--- src/rtl/morse_pkg.sv ---
// Shared definitions for the Morse receiver.
// Holds the 2-bit symbol encodings that the classifier produces and the
// decoder consumes, and the classifier's FSM state type.
package morse_pkg;

  typedef logic [1:0] sym_t;

  localparam sym_t SYM_IDLE = 2'b00;
  localparam sym_t SYM_DOT  = 2'b01;
  localparam sym_t SYM_DASH = 2'b11;
  localparam sym_t SYM_LEND = 2'b10;

  typedef enum logic [1:0] {
    IDLE  = 2'd0,
    MARK  = 2'd1,
    SPACE = 2'd2,
    LWAIT = 2'd3
  } state_e;

endpackage

--- src/rtl/morse_debounce.sv ---
// Key line conditioning for the Morse classifier.
// Brings the asynchronous key into the clk domain, accepts a new level only
// after it has held for DEBOUNCE_CYC consecutive cycles, and produces
// single-cycle edge pulses of the accepted level.
// Ports:
//   clk    - system clock
//   rst    - synchronous reset, active-high
//   key_in - raw key, asynchronous, 1 = pressed
//   key_db - debounced key level
//   rise   - one-cycle pulse after key_db goes 0->1
//   fall   - one-cycle pulse after key_db goes 1->0
module morse_debounce #(
  parameter int DEBOUNCE_CYC = 8
) (
  input  logic clk,
  input  logic rst,
  input  logic key_in,
  output logic key_db,
  output logic rise,
  output logic fall
);

  localparam int DW = (DEBOUNCE_CYC > 1) ? $clog2(DEBOUNCE_CYC) : 1;
  localparam logic [DW-1:0] CNT_LAST = DW'(DEBOUNCE_CYC - 1);

  logic          sync1_q;
  logic          key_s_q;
  logic          key_db_q;
  logic          key_db_dly_q;
  logic [DW-1:0] cnt_q;

  // NOTE: sequential state uses non-blocking assignments so every flop
  // samples the pre-edge value of the others; blocking here would collapse
  // the two synchroniser stages into one.
  always_ff @(posedge clk) begin
    if (rst) begin
      sync1_q      <= 1'b0;
      key_s_q      <= 1'b0;
      key_db_q     <= 1'b0;
      key_db_dly_q <= 1'b0;
      cnt_q        <= '0;
    end else begin
      // Two-flop synchroniser: sync1_q may go metastable, key_s_q is clean.
      sync1_q      <= key_in;
      key_s_q      <= sync1_q;
      key_db_dly_q <= key_db_q;
      if (key_s_q == key_db_q) begin
        cnt_q <= '0;
      end else if (cnt_q == CNT_LAST) begin
        // This edge is the DEBOUNCE_CYC-th consecutive disagreement.
        key_db_q <= key_s_q;
        cnt_q    <= '0;
      end else begin
        cnt_q <= cnt_q + 1'b1;
      end
    end
  end

  assign key_db = key_db_q;
  assign rise   = key_db_q & ~key_db_dly_q;
  assign fall   = ~key_db_q & key_db_dly_q;

endmodule

--- src/rtl/morse_symbol_classifier.sv ---
// Morse receiver front end: times debounced key-down (mark) and key-up
// (space) intervals in units of TICK_DIV clk cycles and emits one classified
// symbol per event, plus a separate end-of-word strobe.
// Ports:
//   clk       - system clock
//   rst       - synchronous reset, active-high
//   key_in    - raw key, asynchronous, 1 = pressed
//   sym_code  - 00 idle, 01 dot, 11 dash, 10 letter-end (non-zero only with sym_valid)
//   sym_valid - one-cycle strobe qualifying sym_code
//   word_end  - one-cycle strobe at end of word
//   key_db    - debounced key level
//   busy      - high whenever the FSM is not IDLE
module morse_symbol_classifier
  import morse_pkg::*;
#(
  parameter int TICK_DIV     = 50000,
  parameter int DEBOUNCE_CYC = 8,
  parameter int DOT_MAX      = 30,
  parameter int LETTER_GAP   = 30,
  parameter int WORD_GAP     = 70,
  parameter int CNT_W        = 16
) (
  input  logic       clk,
  input  logic       rst,
  input  logic       key_in,
  output logic [1:0] sym_code,
  output logic       sym_valid,
  output logic       word_end,
  output logic       key_db,
  output logic       busy
);

  localparam int PW = (TICK_DIV > 1) ? $clog2(TICK_DIV) : 1;
  localparam logic [PW-1:0]    PRESC_LAST = PW'(TICK_DIV - 1);
  localparam logic [CNT_W-1:0] CNT_MAX    = '1;
  localparam logic [CNT_W-1:0] DOT_MAX_C  = CNT_W'(DOT_MAX);
  localparam logic [CNT_W-1:0] LGAP_C     = CNT_W'(LETTER_GAP);
  localparam logic [CNT_W-1:0] WGAP_C     = CNT_W'(WORD_GAP);

  logic rise;
  logic fall;
  logic key_edge;

  morse_debounce #(
    .DEBOUNCE_CYC(DEBOUNCE_CYC)
  ) u_debounce (
    .clk    (clk),
    .rst    (rst),
    .key_in (key_in),
    .key_db (key_db),
    .rise   (rise),
    .fall   (fall)
  );

  assign key_edge = rise | fall;

  logic [PW-1:0]    presc_q, presc_d;
  logic [CNT_W-1:0] cnt_q, cnt_d, cnt_inc;
  logic             tick;
  logic             letter_hit;
  logic             word_hit;

  // NOTE: every signal assigned in this block gets a value on every path,
  // so no latch can be inferred.
  always_comb begin
    tick    = (presc_q == PRESC_LAST);
    cnt_inc = (cnt_q == CNT_MAX) ? cnt_q : cnt_q + 1'b1;
    // Both timers restart on any key edge so intervals are measured from it.
    presc_d = (key_edge || tick) ? '0 : presc_q + 1'b1;
    cnt_d   = key_edge ? '0 : (tick ? cnt_inc : cnt_q);
    // Gap thresholds fire on the cycle whose tick makes the count reach them.
    letter_hit = tick && (cnt_inc == LGAP_C);
    word_hit   = tick && (cnt_inc == WGAP_C);
  end

  always_ff @(posedge clk) begin
    if (rst) begin
      presc_q <= '0;
      cnt_q   <= '0;
    end else begin
      presc_q <= presc_d;
      cnt_q   <= cnt_d;
    end
  end

  state_e state_q;
  sym_t   sym_code_q;
  logic   sym_valid_q;
  logic   word_end_q;

  always_ff @(posedge clk) begin
    if (rst) begin
      state_q     <= IDLE;
      sym_code_q  <= SYM_IDLE;
      sym_valid_q <= 1'b0;
      word_end_q  <= 1'b0;
    end else begin
      // Strobes last exactly one cycle unless re-asserted below.
      sym_code_q  <= SYM_IDLE;
      sym_valid_q <= 1'b0;
      word_end_q  <= 1'b0;
      unique case (state_q)
        IDLE: begin
          if (rise) state_q <= MARK;
        end
        MARK: begin
          // cnt_q is the pre-edge count; a tick on this cycle is not added.
          if (fall) begin
            state_q     <= SPACE;
            sym_valid_q <= 1'b1;
            sym_code_q  <= (cnt_q < DOT_MAX_C) ? SYM_DOT : SYM_DASH;
          end
        end
        SPACE: begin
          // A new press beats a simultaneous letter-gap threshold.
          if (rise) begin
            state_q <= MARK;
          end else if (letter_hit) begin
            state_q     <= LWAIT;
            sym_valid_q <= 1'b1;
            sym_code_q  <= SYM_LEND;
          end
        end
        LWAIT: begin
          // Count keeps running from the fall, so WORD_GAP spans the whole space.
          if (rise) begin
            state_q <= MARK;
          end else if (word_hit) begin
            state_q    <= IDLE;
            word_end_q <= 1'b1;
          end
        end
        default: state_q <= IDLE;
      endcase
    end
  end

  assign sym_code  = sym_code_q;
  assign sym_valid = sym_valid_q;
  assign word_end  = word_end_q;
  assign busy      = (state_q != IDLE);

endmodule

--- config.mk ---
export PLATFORM = asap7
export DESIGN_NAME = morse_symbol_classifier
export DESIGN_NICKNAME = d
export VERILOG_FILES = /design/src/rtl/morse_pkg.sv /design/src/rtl/morse_debounce.sv /design/src/rtl/morse_symbol_classifier.sv
export SDC_FILE = /design/constraint.sdc
export NUM_CORES = 1
export LEC_CHECK = 0
export BUFFER_PORTS_ARGS = -buffer_cell BUFx2_ASAP7_75t_R
export CAP_MARGIN = 10
export CORE_ASPECT_RATIO = 2
export CORE_MARGIN = 3
export CORE_UTILIZATION = 59
export CORNER = TC
export DETAILED_ROUTE_END_ITERATION = 8
export GPL_TIMING_DRIVEN = 0
export PLACE_DENSITY = 0.79
export SLEW_MARGIN = 20
export SYNTH_ARGS = -nofsm -noshare
export SYNTH_HDL_FRONTEND = slang
export SYNTH_SLANG_ARGS = --single-unit
export TNS_END_PERCENT = 30
--- constraint.sdc ---
# times in ps, capacitances in fF
create_clock -name clk -period 593 [get_ports clk]
set_input_delay 177.9 -clock clk [delete_from_list [all_inputs] [get_ports clk]]
set_output_delay 177.9 -clock clk [all_outputs]
set_load 2 [all_outputs]
# Word level (Yosys, flattened, before mapping)
# Cells that the tools add are included.
[totals]
in_bits = 3
word_cells = 64
register_bits = 45
out_inout_bits = 6
[op_classes]
addsub = 3
reduce_logical = 11
eq_ne = 13
n_lt_le_gt_ge = 1
mux = 18
bitwise_logic = 7
[op_table]
columns = ["operator", "count"]
rows = [
  ["16-bit by 1-bit adder with 16-bit output (second input constant)", 2],
  ["16-bit equality test (second input constant)", 2],
  ["2-bit 2-to-1 mux", 10],
  ["16-bit by 5-bit equality test with 1-bit output (second input constant)", 1],
  ["16-bit by 7-bit equality test with 1-bit output (second input constant)", 1],
  ["16-bit by 5-bit less-than comparator with 1-bit output (second input constant)", 1],
  ["16-bit 2-to-1 mux", 1],
  ["2-bit case mux with 4 select lines", 1],
  ["3-bit inequality test (second input constant)", 2],
  ["3-bit OR reduction", 2],
  ["2-bit equality test (second input constant)", 2],
  ["1-bit 2-to-1 mux", 4],
  ["2-bit inequality test (second input constant)", 2],
  ["1-bit inverter", 4],
  ["2-bit case mux with 2 select lines", 1],
  ["4-bit AND reduction", 1],
  ["2-bit OR reduction", 2],
  ["3-bit by 1-bit adder with 3-bit output (second input constant)", 1],
  ["3-bit equality test (second input constant)", 1],
  ["1-bit AND", 2],
  ["2-bit by 1-bit equality test with 1-bit output (second input constant)", 1],
  ["1-bit logical AND", 2],
  ["2-bit zero test", 1],
  ["1-bit case mux with 2 select lines", 1],
  ["5 further kinds", 5],
]

# Depth between registers and ports, before layout
# Gate-level depths: netlist (run 1).
[depth]
depth_word = 7
ltp_mapped = 8
mapped_depth_nobuf = 7

# Modules after synthesis
# From an unflattened synthesis (run 1), not the netlist that was laid out.
[unflattened]
cells_unflattened = 256
area_unflattened_um2 = 33.840
[modules_own_cells]
columns = ["module", "seq_area_each_um2", "cells_each", "area_per_inst_um2", "instances"]
rows = [
  ["morse_symbol_classifier", 11.081, 230, 29.845, 1],
  ["morse_debounce", 2.041, 26, 3.995, 1],
]

# Worst setup path before layout (run 1)
# No wires, ideal clock.
[synth_timing]
path_type = "flip-flop to flip-flop"
start = "register presc_q[0]"
end = "register presc_q[14]"
t_arrival_ps = 350.6
required_time_ps = 575.6
n_path_buf = 0
setup_ps = 17.4
path_slack_ps = 225.1
period_less_slack_ps = 367.9
stages_incl_launch_ff = 8
cell_sequence = "DFFHQNx1 > OR5x1 > OR5x1 > OR3x1 > OR2x2 > OR3x1 > XOR2x2 > AND2x2"
[synth_between]
elab_chain_cells = 3
word_cells_on_any_way = 4
cone_classes = "add/sub (1); eq/ne (1); reduce/logical (2)"
[synth_rtl]
columns = ["item", "line_no", "text"]
rows = [
  ["start, declared", "morse_symbol_classifier.sv:57", "logic [PW-1:0] presc_q, presc_d;"],
  ["start signal, assigned", "morse_symbol_classifier.sv:81", "presc_q <= presc_d;"],
  ["branches (longest 3 deep; another with 16-bit by 1-bit adder with 16-bit output)", "--", ""],
]
# Parallel ways; which one is timed is not known.
# A chain may end at the register's enable or synchronous reset.

# Worst setup path in the final report (run 1)
# Ends and elaborated chain as after synthesis.

==> results.sh, run 1 <==
export IMPL_status="completed"
export IMPL_number_of_clock_sinks=45
export IMPL_timing_max_transition_violations_final=0
export IMPL_final_hold_violations=0
export IMPL_max_slew_margin_rel_pct=81.5
export IMPL_post_cts_hold_buffer_count=0
export IMPL_post_synthesis_average_cell_area_um2=0.131
export IMPL_post_cts_resized=0
export IMPL_initial_core_util_pct=61.4
export IMPL_layout_worst_path_cycle_share_pct=65.6
export IMPL_syn_to_final_growth_pct=10.2
export IMPL_routed_wire_length_per_instance_um=1.66
export IMPL_power_density_cell_area_nw_per_um2=3740
export IMPL_ys_ff_latch=45
export IMPL_cts_post_setup_buffers_inserted=0
export IMPL_path_clk_slew_ps=41
export IMPL_grt_max_degree=14
export IMPL_max_freq_mhz=2570
export IMPL_die_w_um=11.3
export IMPL_endpoint_kind="flip-flop"
export IMPL_placed_cells_incl_taps=333
export IMPL_place_gp_congestion=0.507
export IMPL_drt_wl_total_um=565
export IMPL_cp_delay_by_family_top="simple AND/OR/NAND/NOR gates"
export IMPL_grt_remaining_overflow=0
export IMPL_post_place_ws_ps=205
export IMPL_period_needed_ps=389
export IMPL_post_route_cells_drive_above_1_share_pct=29.2
export IMPL_critical_path_max_stage_delay_ps=74
export IMPL_finalSetupTns_ps=0
export IMPL_cp_cell_sequence="OR5x1 > OR5x1 > OR3x1 > OR2x2 > OR3x1 > XOR2x2 > AND2x2"
export IMPL_r2r_start="presc_q[0]"
export IMPL_routed_via_count=2195
export IMPL_timing_setup_critical_path_class="flip-flop to flip-flop"
export IMPL_chipHeight_um=16.5
export IMPL_crit_path_max_fanout=5
export IMPL_critPathRequiredTime_ps=640
export IMPL_vdd_drop_max_v=0.00256
export IMPL_detail_route_iter0_violations=35
export IMPL_type_of_the_worst_min_delay_path="flip-flop to flip-flop"
export IMPL_crit_buf_inv=0
export IMPL_core_area_um2=53.2
export IMPL_first_global_vias=2072
export IMPL_synthCells=249
export IMPL_cts_tree="built"
export IMPL_cts_root_buffer="BUFx2_ASAP7_75t_R"
export IMPL_worst_setup_path_startpoint="presc_q[0]"
export IMPL_routed_via_density=6.46
export IMPL_mostFrequentLayoutCells="DFFHQNx1_ASAP7_75t_R (45), NAND2x1_ASAP7_75t_R (27), BUFx2_ASAP7_75t_R (23)"
export IMPL_asyncSetResetFlopFracSynth_pct=0
export IMPL_critical_path_arrival_ps=436
export IMPL_die_area_um2=186
export IMPL_hpwl_um=432
export IMPL_htree_levels=2
export IMPL_cts_bufs_inserted=5
export IMPL_maxCapViolations=0
export IMPL_first_pass_grt_wire_length_um=921
export IMPL_grt_setup_unrepaired="no"
export IMPL_clkLatencyLatePin_ps=58
export IMPL_layout_cells_most_common="DFFHQNx1_ASAP7_75t_R"
export IMPL_fill_cell_count=293
export IMPL_design_final_nets=267
export IMPL_drt_drc_violations_left=0
export IMPL_syn_area_um2=32.7
export IMPL_leakage_power_uw=0.0326
export IMPL_clockBufferDepth=2
export IMPL_cp_start_kind="flip-flop"
export IMPL_port_buffers=8
export IMPL_synth_ff_type="DFFHQNx1_ASAP7_75t_R"
export IMPL_holdCritStartpoint="u_debounce.sync1_q"
export IMPL_clock_skew_final_ps=6.73
export IMPL_antennaDiodeCount=0
export IMPL_placed_area_um2=35.5
export IMPL_ys_warnings_count=1
export IMPL_tightestPinTransition_ps=59.3
export IMPL_ant_nets=0
export IMPL_critical_path_slowest_cell="DFFHQNx1_ASAP7_75t_R"
export IMPL_finalSetupViolCount=0
export IMPL_synthDistinctLibCells=28
export IMPL_grt_usage_pct=3.80
export IMPL_reg2reg_setup_slack_ps=204
export IMPL_stdcell_count=340
export IMPL_stdcell_area_um2=36.0
export IMPL_top_level_ports=9
export IMPL_firstDrtPassIters=3
export IMPL_num_rows=38
export IMPL_seq_area_frac_synth_pct=40.2
export IMPL_fin_ws_ps=204
export IMPL_synth_fp_nets=252
==> per-layer routing <==
layer  vias to the layer above  wire length [µm]  part of all wire, %  GRT usage, %
M1                         903                 -                    -             -
M2                        1193               188                   33          6.56
M3                          88               330                   58          8.94
M4                          11                28                  5.0          1.18
M5                           0                17                  3.0          1.45
M6                           0                 0                    0             0
M7                           -                 0                    0             0
==> where the power goes <==
part | switching (µW) | internal, µW | total, µW | leakage [µW]
sequential | 0.825 | 89.7 | 90.6 | 0.00987
combinational | 1.90 | 1.83 | 3.75 | 0.0222
clock | 28.8 | 11.4 | 40.2 | 0.000537
total | 31.5 | 103 | 135 | 0.0326
==> area by class of cell <==
type	instances	area [µm²]	area share [%]
multi-input combinational	175	18.0	49.9
sequential	45	13.1	36.5
tap	76	2.22	6.16
inverter	19	0.831	2.31
buffer	10	0.744	2.07
timing repair buffer	8	0.583	1.62
clock buffer	6	0.437	1.22
clock inverter	1	0.102	0.284
==> kinds of logic after synthesis <==
group	share of synthesized area, %
simple gates	36.7
xor+xnor	4.42
buf+inv	4.82
compound gates	13.8
flops	40.2
==> state kept, by name (all words and copies together) (netlist names) <==
register,flops
sym_valid,1
word_end,1
u_debounce.key_db_dly_q,1
u_debounce.cnt_q,3
state_q,2
u_debounce.sync1_q,1
u_debounce.key_db,1
cnt_q,16
u_debounce.key_s_q,1
presc_q,16
sym_code,2
==> Yosys cell counts, drive strengths merged, types with 8 or more instances <==
library cell,number,area (µm²)
DFFHQN,45,13.1
NAND2,27,2.36
AND3,22,1.94
OR3,22,1.92
INV,19,0.831
OR2,15,1.31
OAI21,14,1.63
OA211,13,1.52
BUF,10,0.744
OR4,10,1.02
AND2,9,0.787
NOR2,8,0.700
==> per-stage QoR <==
stage	hold WS, ps	utilization [%]	total power (µW)
3_5_place_dp	50.5	66.7	98.5
6_report	44.7	67.7	135
5_1_grt	49.6	67.7	138
2_1_floorplan	47.7	-	97.6
4_1_cts	46.6	67.7	135
3_3_place_gp	48.7	66.7	98.4
==> worst paths after layout <==
kind / to / depth (start not counted)
max reg2reg: presc_q[14] / 7
max: presc_q[14] / 7
min: u_debounce.key_s_q / 1
min reg2reg: u_debounce.key_s_q / 1
(Power assumes the default switching activity.)
==> inputs of run 2 (changes only) <==
==> constraint.sdc (replaced) <==
# times in ps, capacitances in fF
create_clock -name clk -period 377 [get_ports clk]
set_input_delay 113.1 -clock clk [delete_from_list [all_inputs] [get_ports clk]]
set_output_delay 113.1 -clock clk [all_outputs]
set_load 2 [all_outputs]
==> run 2 against run 1 <==
  * Combinational power grew 100%
  * Clock skew grew 0.11 ps
  * Critical path depth is the same
  * Clock power is 57% higher
  * Power is 58% higher
  * Via count increased by 1.2%
  * Critical path type unchanged
  * Highest routed layer unchanged
==> results.sh, run 2 (synthesis gave the netlist of run 1 again) <==
export IMPL_stdcell_area_um2=36.8
export IMPL_ff2ff_path_depth=7
export IMPL_timing_max_transition_violations_final=0
export IMPL_timing_hold_ws_ps=44.8
export IMPL_leakage_power_uw=0.0345
export IMPL_top_level_ports=9
export IMPL_post_route_cells_drive_above_1_share_pct=32.6
export IMPL_post_cts_hold_buffer_count=0
export IMPL_initial_core_util_pct=61.4
export IMPL_clock_skew_final_ps=6.84
export IMPL_core_area_um2=53.2
export IMPL_cts_tree="built"
export IMPL_vdd_drop_max_v=0.00406
export IMPL_path_clk_slew_ps=41
export IMPL_first_pass_grt_wire_length_um=928
export IMPL_final_hold_violations=0
export IMPL_type_of_the_worst_min_delay_path="flip-flop to flip-flop"
export IMPL_first_global_vias=2093
export IMPL_mostFrequentLayoutCells="DFFHQNx1_ASAP7_75t_R (43), NAND2x1_ASAP7_75t_R (27), BUFx2_ASAP7_75t_R (23)"
export IMPL_critPathRequiredTime_ps=426
export IMPL_timing_setup_critical_path_class="flip-flop to flip-flop"
export IMPL_number_of_clock_sinks=45
export IMPL_clockBufferDepth=2
export IMPL_hpwl_um=432
export IMPL_finalSetupTns_ps=0
export IMPL_design_final_nets=276
export IMPL_power_density_cell_area_nw_per_um2=5780
export IMPL_drt_wl_total_um=578
export IMPL_layout_worst_path_cycle_share_pct=99.0
export IMPL_die_w_um=11.3
export IMPL_drt_drc_violations_left=0
export IMPL_finalSetupViolCount=0
export IMPL_cts_root_buffer="BUFx2_ASAP7_75t_R"
export IMPL_grt_max_degree=14
export IMPL_chipHeight_um=16.5
export IMPL_top_regs="cnt_q x16, presc_q x16, u_debounce.cnt_q x3"
export IMPL_port_buffers=8
export IMPL_layout_cells_most_common="DFFHQNx1_ASAP7_75t_R"
export IMPL_period_needed_ps=373
export IMPL_total_power_uw=213
export IMPL_placed_area_um2=35.5
export IMPL_die_area_um2=186
export IMPL_r2r_start="cnt_q[2]"
export IMPL_routed_wire_length_per_instance_um=1.66
export IMPL_min_delay_path_depth=1
export IMPL_max_slew_margin_rel_pct=81.1
export IMPL_cp_start_kind="flip-flop"
export IMPL_cts_bufs_inserted=5
export IMPL_ant_nets=0
export IMPL_tightestPinTransition_ps=60.3
export IMPL_min_to="u_debounce.key_s_q"
export IMPL_reg2reg_setup_slack_ps=4
export IMPL_grt_usage_pct=3.83
export IMPL_htree_levels=2
export IMPL_max_freq_mhz=2680
export IMPL_antennaDiodeCount=0
export IMPL_routed_via_density=6.37
export IMPL_place_gp_congestion=0.507
export IMPL_routed_via_count=2222
export IMPL_endpoint_kind="flip-flop"
export IMPL_num_rows=38
export IMPL_crit_path_max_fanout=6
export IMPL_grt_remaining_overflow=0
export IMPL_clkLatencyLatePin_ps=58
export IMPL_final_core_util_pct=69.2
export IMPL_status="completed"
export IMPL_detail_route_iter0_violations=24
export IMPL_holdCritStartpoint="u_debounce.sync1_q"
export IMPL_maxCapViolations=0
export IMPL_firstDrtPassIters=2
export IMPL_r2r_end="sym_code[1]"
export IMPL_grt_setup_unrepaired="yes"
export IMPL_syn_to_final_growth_pct=12.8
export IMPL_critical_path_arrival_ps=422
## run 2: changes by cell type in the layout (fill, tap and decap cells not counted), sizes merged
cell / previous run / this run
BUF: 24 / 33
## run 2: worst max-delay path by stage
| stage | slack [ps] | from | cells after the start | endpoint |
|---|---|---|---|---|
| 4_1_cts | -0.2 | cnt_q[0] | 7 | sym_code[1] |
| 3_3_place_gp | -8 | presc_q[0] | 7 | presc_q[14] |
| 5_1_grt | -5 | cnt_q[3] | 7 | sym_code[1] |
| 2_1_floorplan | 9 | presc_q[0] | 7 | presc_q[14] |
| 6_report | 4 | cnt_q[2] | 7 | sym_code[1] |
| 3_5_place_dp | -10 | presc_q[0] | 7 | presc_q[14] |
## run 2: worst max-delay path, cell delays in order (launching register included)
cell,delay [ps]
DFFHQNx1_ASAP7_75t_R,75
OR5x1_ASAP7_75t_R,63
OR5x1_ASAP7_75t_R,64
OR3x1_ASAP7_75t_R,46
AOI22x1_ASAP7_75t_R,27
AND5x2_ASAP7_75t_R,40
AND3x1_ASAP7_75t_R,27
OA21x2_ASAP7_75t_R,21
## run 2: through the flow
stage | std cells | worst slack [ps]
global placement | 333 | -7.83
detailed placement | 333 | -9.62
global route | 349 | -4.86
finish | 349 | 3.84
CTS | 343 | -0.161
floorplan | 249 | 9.07
## run 2: area by class of cell
class / instances / area [µm²]
clock inverter: 1 / 0.102
inverter: 19 / 0.831
fill: 301 / 16.4
tap: 76 / 2.22
multi-input combinational: 175 / 18.0
clock buffer: 6 / 0.437
sequential: 45 / 13.2
timing repair buffer: 17 / 1.37
buffer: 10 / 0.744
## run 2: metal layers
| metal | track usage (%) | vias to the layer above | wire (µm) |
|---|---|---|---|
| M6 | 0 | 0 | 0 |
| M1 | - | 921 | - |
| M2 | 6.50 | 1222 | 195 |
| M7 | 0 | - | 0 |
| M5 | 1.45 | 0 | 17 |
| M4 | 1.18 | 11 | 25 |
| M3 | 9.15 | 68 | 340 |
## run 2: repair_timing
item / CTS / global route
pin swaps: 0 / 4
setup buffers: 3 / 6
endpoints found under the setup margin: 3 / 3
gates resized for setup: 1 / 2
## run 2: where the power goes
group          switching [µW]  total (µW)  internal [µW]
combinational            3.84        7.65           3.79
sequential              0.737         142            141
clock                    45.4        63.3           17.9
==> inputs of run 3 (changes only) <==
--- a/config.mk
+++ b/config.mk
@@ -17,5 +17,7 @@
 export SLEW_MARGIN = 20
 export SYNTH_ARGS = -nofsm -noshare
 export SYNTH_HDL_FRONTEND = slang
+export SYNTH_HIERARCHICAL = 1
+export SYNTH_MINIMUM_KEEP_SIZE = 0
 export SYNTH_SLANG_ARGS = --single-unit
 export TNS_END_PERCENT = 30
==> run 3 against run 2 <==
  * Setup slack improved by 15 ps
  * Via count did not move
  * Die area rose by 2.0%
  * Routed wire length increased by 0.69%
  * Global-route usage is essentially flat
  * Cell count unchanged
  * Clock skew is 1.1 ps lower
  * Sequential share of layout area is 0.58 points lower
  * Largest power group unchanged
==> results.sh, run 3 <==
export IMPL_status="completed"
export IMPL_critical_path_slowest_cell="DFFHQNx1_ASAP7_75t_R"
export IMPL_firstDrtPassIters=3
export IMPL_min_to="u_debounce/key_s_q"
export IMPL_syn_to_final_growth_pct=10.4
export IMPL_routed_via_density=6.37
export IMPL_holdCritStartpoint="u_debounce/sync1_q"
export IMPL_crit_path_max_fanout=9
export IMPL_route_m3_wl_um=352
export IMPL_final_seq_area_um2=13.1
export IMPL_detail_route_iter0_violations=42
export IMPL_ant_nets=0
export IMPL_post_synthesis_average_cell_area_um2=0.132
export IMPL_routed_wire_length_per_instance_um=1.67
export IMPL_min_delay_path_depth=1
export IMPL_post_cts_hold_buffer_count=0
export IMPL_finalSetupTns_ps=0
export IMPL_antennaDiodeCount=0
export IMPL_top_level_ports=9
export IMPL_drt_drc_violations_left=0
export IMPL_power_density_cell_area_nw_per_um2=5760
export IMPL_period_needed_ps=358
export IMPL_placed_area_um2=36.6
export IMPL_cell_types_with_the_largest_area_share_after_synthesis="DFFHQNx1_ASAP7_75t_R (39%), OR3x1_ASAP7_75t_R (5.7%), NAND2x1_ASAP7_75t_R (5.2%), AND3x1_ASAP7_75t_R (4.9%), OA211x2_ASAP7_75t_R (4.8%)"
export IMPL_critical_path_arrival_ps=401
export IMPL_endpoint_kind="flip-flop"
export IMPL_ys_warnings_count=33
export IMPL_ff2ff_path_depth=7
export IMPL_max_slew_margin_rel_pct=81.0
export IMPL_synthCells=256
export IMPL_wl_m2_um=182
export IMPL_first_pass_grt_wire_length_um=955
export IMPL_reg2reg_setup_slack_ps=19
export IMPL_tightestPinTransition_ps=61.0
export IMPL_yosysTopAreaCell="DFFHQNx1_ASAP7_75t_R"
export IMPL_final_hold_violations=0
export IMPL_synth_fp_nets=259
export IMPL_fill_cell_count=319
export IMPL_cts_tree="built"
export IMPL_seq_area_frac_synth_pct=38.8
export IMPL_initial_core_util_pct=62.3
export IMPL_fraction_of_synthesized_cell_area_taken_by_the_top_area_cell_type_pct=38.8
export IMPL_syn_area_um2=33.8
export IMPL_layout_worst_path_cycle_share_pct=95.0
export IMPL_grt_remaining_overflow=0
export IMPL_drt_wl_total_um=582
export IMPL_mostFrequentLayoutCells="DFFHQNx1_ASAP7_75t_R (45), INVx1_ASAP7_75t_R (23), BUFx2_ASAP7_75t_R (23)"
export IMPL_synth_most_common_cell="DFFHQNx1_ASAP7_75t_R"
export IMPL_number_of_clock_sinks=45
export IMPL_netlist_top_cells_count="DFFHQNx1_ASAP7_75t_R (45), INVx1_ASAP7_75t_R (23), OR3x1_ASAP7_75t_R (22)"
export IMPL_path_common_cell="OR4x2_ASAP7_75t_R"
export IMPL_m4_length_um=36
export IMPL_die_w_um=11.4
export IMPL_place_gp_congestion=0.528
export IMPL_timing_setup_critical_path_class="flip-flop to flip-flop"
export IMPL_r2r_end="sym_valid"
export IMPL_finalSetupViolCount=0
export IMPL_route_top_layer_used="M5"
export IMPL_design_final_nets=275
export IMPL_num_rows=38
export IMPL_cts_root_buffer="BUFx2_ASAP7_75t_R"
export IMPL_path_clk_slew_ps=39
export IMPL_cp_cell_sequence="BUFx6f > OR4x2 > OR4x1 > XOR2x2 > OR5x1 > OR4x2 > NAND2x2"
export IMPL_post_cts_resized=0
export IMPL_top_regs="cnt_q x16, presc_q x16, u_debounce/cnt_q x3"
export IMPL_leakage_power_uw=0.0350
export IMPL_total_power_uw=215
export IMPL_clkLatencyLatePin_ps=57
export IMPL_asyncSetResetFlopFracSynth_pct=0
export IMPL_critical_path_max_stage_delay_ps=59
export IMPL_core_area_um2=54.3
export IMPL_grt_usage_pct=3.83
export IMPL_first_global_vias=2153
export IMPL_layout_cells_most_common="DFFHQNx1_ASAP7_75t_R"
export IMPL_cts_bufs_inserted=5
export IMPL_synth_ff_type="DFFHQNx1_ASAP7_75t_R"
export IMPL_grt_max_degree=14
export IMPL_r2r_start="cnt_q[5]"
export IMPL_post_route_cells_drive_above_1_share_pct=30.8
export IMPL_max_freq_mhz=2790
export IMPL_cp_start_kind="flip-flop"
export IMPL_htree_levels=2
export IMPL_clock_skew_final_ps=5.78
export IMPL_timing_max_transition_violations_final=0
export IMPL_clockBufferDepth=2
export IMPL_chipHeight_um=16.7
export IMPL_synthDistinctLibCells=31
export IMPL_hpwl_um=453
export IMPL_die_area_um2=190
export IMPL_stdcell_area_um2=37.4
export IMPL_ys_ff_latch=45
export IMPL_type_of_the_worst_min_delay_path="flip-flop to flip-flop"
export IMPL_port_buffers=8
export IMPL_vdd_drop_max_v=0.00348
export IMPL_grt_setup_unrepaired="no"
export IMPL_maxCapViolations=0
export IMPL_multi_input_area_um2=18.4
export IMPL_critPathRequiredTime_ps=419
export IMPL_routed_via_count=2222
## run 3: how the worst max path moves through the flow
stage,startpoint,end,depth (start not counted)
finish,cnt_q[5],sym_valid,7
global route,presc_q[0],presc_q[14],6
CTS,cnt_q[5],sym_valid,7
detailed placement,cnt_q[5],sym_valid,7
global placement,cnt_q[5],sym_valid,7
floorplan,cnt_q[5],sym_valid,7
## run 3: layout make-up
type	instances	area share [%]
repair buffers	9	1.80
well taps	76	5.93
clock inverters	1	0.195
multi-input cells	173	49.1
flip-flops and latches	45	35.1
clock buffers	7	1.48
inverters	23	2.69
plain buffers	15	3.63
## run 3: metal layers
layer  GRT usage [%]  vias up
M7                 0        -
M6                 0        0
M5              1.11        0
M4              1.74       10
M3              9.38       64
M2              5.98     1221
M1                 -      927
## run 3: logic make-up after synthesis
family,share of synthesized area (%)
flops,38.8
buf+inv,6.98
compound gates,13.1
simple gates,36.3
xor+xnor,4.83
## run 3: worst max-delay path: cells and delay by family (launching register included)
family | cells | cell delay, ps
flip-flops | 1 | 59
buffers and inverters | 1 | 26
XOR/XNOR | 1 | 36
AND/OR/NAND/NOR | 5 | 220
## run 3: timing repair
action | CTS | global route
hold endpoints to repair | 0 | 0
endpoints found under the setup margin | 0 | 2
setup buffers | 0 | 1
## run 3: where the power goes
group	leakage [µW]	switching (µW)	internal [µW]	total (µW)
clock network	0.000622	44.2	22.0	66.1
logic	0.0245	3.37	3.16	6.56
registers	0.00987	1.32	141	143
## run 3: through the flow
step                      hold slack, ps  util (%)  cells  setup slack [ps]
after floorplan                     47.7         -    256              29.6
after CTS                           50.0      68.6    348              6.96
after detailed placement            50.8      67.5    340              12.5
final                               49.7      68.8    349              18.8
after global routing                51.3      68.8    349              11.4
after global placement              49.7      67.5    340              12.1
